**src/rtl/rvvi_retire_emitter.sv**
```systemverilog
// Retire-trace producer: stamps order numbers on hart retirements, buffers them in a FWFT FIFO,
// and streams them out on valid/ready. Optional CSR-write fields are enabled by RVVI_TRACE_CSR_EN.
module rvvi_retire_emitter #(
  parameter int XLEN  = 64,
  parameter int DEPTH = 8,
  parameter int AFULL = 2
) (
  input  logic            clk,
  input  logic            rst_n,
  input  logic            trace_en,
  input  logic            ret_valid,
  input  logic [XLEN-1:0] ret_pc,
  input  logic [31:0]     ret_insn,
  input  logic            ret_trap,
  input  logic [1:0]      ret_mode,
  input  logic [4:0]      ret_rd,
  input  logic            ret_rd_wen,
  input  logic [XLEN-1:0] ret_rd_data,
`ifdef RVVI_TRACE_CSR_EN
  input  logic            ret_csr_wen,
  input  logic [11:0]     ret_csr_addr,
  input  logic [XLEN-1:0] ret_csr_data,
  output logic            tr_csr_wen,
  output logic [11:0]     tr_csr_addr,
  output logic [XLEN-1:0] tr_csr_data,
`endif
  output logic            tr_valid,
  input  logic            tr_ready,
  output logic [63:0]     tr_order,
  output logic [XLEN-1:0] tr_pc,
  output logic [31:0]     tr_insn,
  output logic            tr_trap,
  output logic [1:0]      tr_mode,
  output logic [4:0]      tr_rd,
  output logic            tr_rd_wen,
  output logic [XLEN-1:0] tr_rd_data,
  output logic            hart_stall,
  output logic            overflow,
  output logic [15:0]     drop_cnt,
  output logic            busy
);
  localparam int AW = $clog2(DEPTH);
  localparam logic [AW:0] STALL_OCC = (AW+1)'(DEPTH - AFULL);

  typedef struct packed {
    logic [63:0]     order;
    logic [XLEN-1:0] pc;
    logic [31:0]     insn;
    logic            trap;
    logic [1:0]      mode;
    logic [4:0]      rd;
    logic            rd_wen;
    logic [XLEN-1:0] rd_data;
`ifdef RVVI_TRACE_CSR_EN
    logic            csr_wen;
    logic [11:0]     csr_addr;
    logic [XLEN-1:0] csr_data;
`endif
  } rec_t;

  typedef enum logic [1:0] {IDLE, RUN, DRAIN} state_t;

  state_t      state, state_nxt;
  rec_t        mem [DEPTH];
  rec_t        wr_rec, rd_rec;
  logic [AW:0] wr_ptr, rd_ptr, count, occ_nxt;
  logic [63:0] order_cnt;
  logic        full, empty, cap, push, pop, drop;

  assign empty = (wr_ptr == rd_ptr);
  assign full  = (wr_ptr[AW] != rd_ptr[AW]) && (wr_ptr[AW-1:0] == rd_ptr[AW-1:0]);
  assign count = wr_ptr - rd_ptr;

  // tr_valid comes only from registered pointers, never from tr_ready
  assign tr_valid = !empty;
  assign pop      = tr_valid && tr_ready;
  assign cap      = (state == RUN) && ret_valid;
  assign push     = cap && (!full || pop);
  assign drop     = cap && full && !pop;
  assign occ_nxt  = count + {{AW{1'b0}}, push} - {{AW{1'b0}}, pop};
  assign busy     = (state != IDLE);

  always_comb begin
    wr_rec         = '0;
    wr_rec.order   = order_cnt;
    wr_rec.pc      = ret_pc;
    wr_rec.insn    = ret_insn;
    wr_rec.trap    = ret_trap;
    wr_rec.mode    = ret_mode;
    wr_rec.rd      = ret_rd;
    wr_rec.rd_wen  = ret_rd_wen;
    wr_rec.rd_data = ret_rd_data;
`ifdef RVVI_TRACE_CSR_EN
    wr_rec.csr_wen  = ret_csr_wen;
    wr_rec.csr_addr = ret_csr_addr;
    wr_rec.csr_data = ret_csr_data;
`endif
  end

  // Fields read as zero while empty so the stream is clean out of reset
  assign rd_rec     = empty ? '0 : mem[rd_ptr[AW-1:0]];
  assign tr_order   = rd_rec.order;
  assign tr_pc      = rd_rec.pc;
  assign tr_insn    = rd_rec.insn;
  assign tr_trap    = rd_rec.trap;
  assign tr_mode    = rd_rec.mode;
  assign tr_rd      = rd_rec.rd;
  assign tr_rd_wen  = rd_rec.rd_wen;
  assign tr_rd_data = rd_rec.rd_data;
`ifdef RVVI_TRACE_CSR_EN
  assign tr_csr_wen  = rd_rec.csr_wen;
  assign tr_csr_addr = rd_rec.csr_addr;
  assign tr_csr_data = rd_rec.csr_data;
`endif

  always_ff @(posedge clk) begin
    if (push) mem[wr_ptr[AW-1:0]] <= wr_rec;
  end

  always_ff @(posedge clk or negedge rst_n) begin
    if (!rst_n) begin
      state      <= IDLE;
      wr_ptr     <= '0;
      rd_ptr     <= '0;
      order_cnt  <= '0;
      hart_stall <= 1'b0;
      overflow   <= 1'b0;
      drop_cnt   <= '0;
    end else begin
      state      <= state_nxt;
      hart_stall <= (occ_nxt >= STALL_OCC);
      if (push) wr_ptr <= wr_ptr + 1'b1;
      if (pop)  rd_ptr <= rd_ptr + 1'b1;
      // Dropped records still consume an order number so the sampler sees the gap
      if (cap)  order_cnt <= order_cnt + 64'd1;
      if (drop) begin
        overflow <= 1'b1;
        if (drop_cnt != 16'hFFFF) drop_cnt <= drop_cnt + 16'd1;
      end
    end
  end

  always_comb begin
    state_nxt = state;
    case (state)
      IDLE:    if (trace_en) state_nxt = RUN;
      RUN:     if (!trace_en) state_nxt = DRAIN;
      DRAIN:   if (trace_en) state_nxt = RUN;
               else if (empty) state_nxt = IDLE;
      default: state_nxt = IDLE;
    endcase
  end
endmodule
```
**config.mk**
```make
export PLATFORM = asap7
export DESIGN_NAME = rvvi_retire_emitter
export DESIGN_NICKNAME = d
export VERILOG_FILES = /design/src/rtl/rvvi_retire_emitter.sv
export SDC_FILE = /design/constraint.sdc
export NUM_CORES = 2
export LEC_CHECK = 0
export BUFFER_PORTS_ARGS = -buffer_cell BUFx2_ASAP7_75t_R
export CORE_ASPECT_RATIO = 0.75
export CORE_UTILIZATION = 35
export CORNER = WC
export DETAILED_ROUTE_END_ITERATION = 10
export GPL_TIMING_DRIVEN = 0
export PLACE_DENSITY_LB_ADDON = 0.1
export SLEW_MARGIN = 20
export SYNTH_ARGS = -nofsm -noshare
export SYNTH_HDL_FRONTEND = slang
export SYNTH_SLANG_ARGS = --single-unit
```
**constraint.sdc**
```tcl
# times in ps, capacitances in fF
create_clock -name clk -period 1321 [get_ports clk]
set_input_delay 66.05 -clock clk [delete_from_list [all_inputs] [get_ports clk]]
set_output_delay 66.05 -clock clk [all_outputs]
set_load 0.5 [all_outputs]
```
==> tab_implementation.tex <==
\begin{tabular}{lr}
\hline
Metric & Value \\
\hline
\multicolumn{2}{l}{\textbf{Hold path}} \\
Worst min-delay path class & in2reg \\
Hold Path Depth & 4 \\
Hold EP & mem[6][5] \\
Worst min-delay path startpoint & ret\_rd\_data[5] \\
\multicolumn{2}{l}{\textbf{Detailed routing}} \\
Wire length on M4 & between 3000 and 4000 um \\
Initial DRC count & 1984 \\
Per-cell routed wire length & roughly 3.3 um \\
DRC errors left & 0 \\
Number of vias after detailed routing & $\sim$100k \\
Detailed-routed wire length on M3 & about 18000 um \\
Ratio of routed vias to standard cells & $\sim$8 \\
First-pass iteration count of the detailed router & 4 \\
Wire length the detailed router placed on M2 & $\sim$18000 um \\
WL final & $\sim$40000 um \\
Post-route antenna net violation count & 0 \\
\multicolumn{2}{l}{\textbf{Power}} \\
Sw Ratio & between 30\% and 40\% \\
Total internal power & between 5 and 6 mW \\
Reported leakage power & 17200 nW \\
Proportion of power drawn by flip-flops and latches & between 30\% and 40\% \\
Total power draw & between 8 and 9 mW \\
Gate power share & a little under half \\
Power density of the placed cells & 5460 nW/um2 \\
Clock power share & 16.6\% \\
IR drop worst, VDD & 2.89 mV \\
Switching power & 2.68 mW \\
\multicolumn{2}{l}{\textbf{Critical path}} \\
Signal arrival time at the worst endpoint & approximately 800 ps \\
Largest incremental delay on the critical path & between 100 and 150 ps \\
Chain of cells forming the critical path & BUFx2 -> INVx1 -> BUFx2 -> BUFx2 -> OA211x2 -> OR3x1 -> AND3x1 -> BUFx2 \\
Highest fanout seen on the critical path & 10 \\
Critical-path top delay cell & BUFx2 \\
Worst reg2reg endpoint & mem[7][147] \\
Reg2reg setup slack & $\sim$460 ps \\
Kind of end point of the critical path & primary output \\
Required time reported for the critical path endpoint & about 1300 ps \\
Most common cell type on the critical path & BUFx2 \\
Launch point of the worst reg-to-reg path & wr\_ptr[1] \\
Class of the most critical setup path & reg2out \\
Kind of start point of the critical path & flop \\
Number of cell instances on the worst register-to-register path & 9 \\
\multicolumn{2}{l}{\textbf{Floorplanning}} \\
Floorplan die area & about 4000 um2 \\
Number of I/O pins & 427 \\
Core Box Area & 3720 um2 \\
Die height & approximately 55 um \\
Effective utilization at floorplan & a little over a third \\
Die X & between 70 and 80 um \\
Number of standard-cell rows in the floorplan & roughly 200 \\
\multicolumn{2}{l}{\textbf{Synthesis}} \\
Cell taking the most area after synthesis & DFFHQNx1 \\
Unique masters post-synth & 25 \\
Number of synthesized register bits & roughly 2000 \\
Mean Syn Cell Area & $\sim$0.13 um2 \\
Top-area cell type share of the netlist area & between 40\% and 50\% \\
Count of yosys warnings during synthesis & 1 \\
Post-synthesis cell area & approximately 1300 um2 \\
Synthesized instance count & 10400 \\
Cell types with the largest area share after synthesis & DFFHQNx1 (41\%), AO21x1 (9.0\%), OA211x2 (8.3\%), NAND2x1 (7.6\%), AND3x1 (5.2\%) \\
Sequential area share after synthesis & between 40\% and 50\% \\
\multicolumn{2}{l}{\textbf{Run status}} \\
Result of the run & finished clean \\
\multicolumn{2}{l}{\textbf{STA}} \\
Actual transition at the worst max-transition pin & roughly 230 ps \\
Final-layout worst hold slack & roughly 23 ps \\
Final-layout setup total negative slack & 0 ps \\
Clock period minus final worst setup slack & between 800 and 900 ps \\
Final slew viol count & 0 \\
Skew final & between 20 and 25 ps \\
Max-slew headroom at the worst pin & 26.7\% \\
Final-report setup violation count & 0 \\
Hold violation count in the final report & 0 \\
Top achievable clock speed & roughly 1100 MHz \\
RSZ-0062 raised after global routing & no \\
Worst setup slack after layout & 439 ps \\
Final Cycle Share & approximately two thirds \\
\multicolumn{2}{l}{\textbf{Clocking}} \\
Buffer cell driving the clock tree root & BUFx16f \\
Post-CTS Setup Inserts & 0 \\
H-Tree Depth & 3 \\
Clock sinks & 1956 \\
Clock buffers created by TritonCTS & around 110 \\
Number of gates resized after CTS & 0 \\
Clock tree from TritonCTS & done \\
Cts hold-fix bufs & about 650 \\
Clock Latency Late Sink & 159 ps \\
Clock Tree Buf Depth & 3 \\
Clock-pin slew of the registers on the worst-case setup and hold paths & 23 ps \\
\multicolumn{2}{l}{\textbf{Global route}} \\
Largest net degree at the start of global routing & 39 \\
First-pass GRT wire length & around 57000 um \\
Vias in the first global route & between 80000 and 90000 \\
Aggregate global-route resource usage & between 10\% and 20\% \\
Total grt overflow & 0 \\
\multicolumn{2}{l}{\textbf{Finish}} \\
Number of antenna cells inserted & 0 \\
Area growth from synthesis to layout & 12.6\% \\
Total Nets Final & 11900 \\
Fraction of layout instances using a drive strength above 1 & between 30 and 40\% \\
Commonest non-fill, non-tap cells in the layout & BUFx2 (2012), DFFHQNx1 (1864), AO21x1 (1355) \\
Filler cell count in the final layout & between 15000 and 20000 \\
Most common library cell in the layout ignoring fill and taps & BUFx2 \\
\multicolumn{2}{l}{\textbf{Job}} \\
Number of max-cap violations & 0 \\
\multicolumn{2}{l}{\textbf{Placed design}} \\
HPWL Detailed & 29300 um \\
Number of buffers inserted by port buffering & roughly 430 \\
Dpl ws & approximately 460 ps \\
Weighted congestion reported at the end of routability-driven placement & between 0.5 and 0.6 \\
\hline
\end{tabular}
worst max-delay path: cells and delay by family (launching register included):
kind	cells	cell delay, ps
and+or+nand+nor	2	103
buffers and inverters	5	378
DFF	1	84
AOI/OAI and AO/OA	1	47
final cells by class:
class / instances / area (um2) / share of cell area [%]
buffer: 928 / 67.7 / 4.59
inverter: 961 / 42.0 / 2.85
sequential: 1956 / 578 / 39.2
tie: 92 / 4.02 / 0.273
timing repair buffer: 1082 / 79.5 / 5.39
multi-input combinational: 6575 / 622 / 42.2
clock buffer: 171 / 61.0 / 4.14
tap: 587 / 17.1 / 1.16
clock inverter: 39 / 3.53 / 0.239
registers in the layout, summed over array words and instances (netlist names):
signal	count
state	2
overflow	1
drop_cnt	16
hart_stall	1
rd_ptr	4
wr_ptr	4
order_cnt	64
mem	1864
kinds of logic (layout without fill, tap and decap cells):
logic type               count (synthesis)  after routing  share of synthesized area, %
flip-flops                            1956           1956                          44.1
other                                    1             92                       0.00334
adder cells (fa/ha/maj)                  2              2                        0.0311
AO/OA/AOI/OAI                         2814           2814                          21.8
AND/OR/NAND/NOR                       3675           3675                          24.6
buffers and inverters                 1889           3181                          8.37
XOR/XNOR                                84             84                          1.03
metrics by stage:
stage               cells  utilization [%]  instance area [um2]
floorplan           10500                -                 1310
global placement    11500             36.6                 1360
detailed placement  11500             36.7                 1360
CTS                 12400             39.7                 1480
global route        12400             39.7                 1480
finish              12400             39.7                 1480
power by group through the flow:
| stage | Clock (mW) | Combinational (mW) | Sequential [mW] |
|---|---|---|---|
| 2_1_floorplan | 0 | 2.71 | 3.05 |
| 3_3_place_gp | 0 | 3.58 | 3.08 |
| 3_5_place_dp | 0 | 3.59 | 3.08 |
| 4_1_cts | 1.35 | 3.69 | 3.03 |
| 5_1_grt | 1.39 | 3.87 | 3.07 |
| 6_report | 1.34 | 3.68 | 3.03 |
metal layers:
metal  up-vias  share of wire [%]  track usage, %
M5          17                2.2            1.67
M1       37100                  -               -
M4         581                7.8            2.29
M3        5726                 45            22.1
M7           -             0.0049               0
M6           2              0.030          0.0260
M2       56700                 45            30.8
worst max path at each step:
stage,cells past startpoint,to,start,slack (ps)
3_3_place_gp,9,mem[7][147],wr_ptr[1],474
5_1_grt,8,tr_rd_data[2],rd_ptr[1],407
6_report,8,tr_insn[24],rd_ptr[1],439
3_5_place_dp,9,mem[3][139],wr_ptr[1],462
4_1_cts,8,tr_rd_data[2],rd_ptr[1],408
2_1_floorplan,11,hart_stall,wr_ptr[1],697
synth_stat cells (all sizes together):
| master | number |
|---|---|
| AOI211 | 1 |
| OR3 | 517 |
| TIEHI | 1 |
| DFFHQN | 1864 |
| AND2 | 481 |
| AO21 | 1355 |
| XNOR2 | 33 |
| OR2 | 14 |
| INV | 961 |
| XOR2 | 51 |
| NOR2 | 692 |
| OR4 | 43 |
| BUF | 928 |
| AOI21 | 317 |
| AND3 | 772 |
| AND4 | 1 |
| DFFASRHQN | 92 |
| OA21 | 201 |
| NAND3 | 2 |
| NAND2 | 1138 |
| OA211 | 932 |
| OR5 | 15 |
| OAI21 | 8 |
| FA | 2 |
Note: power is estimated with default switching activity, not from simulation.
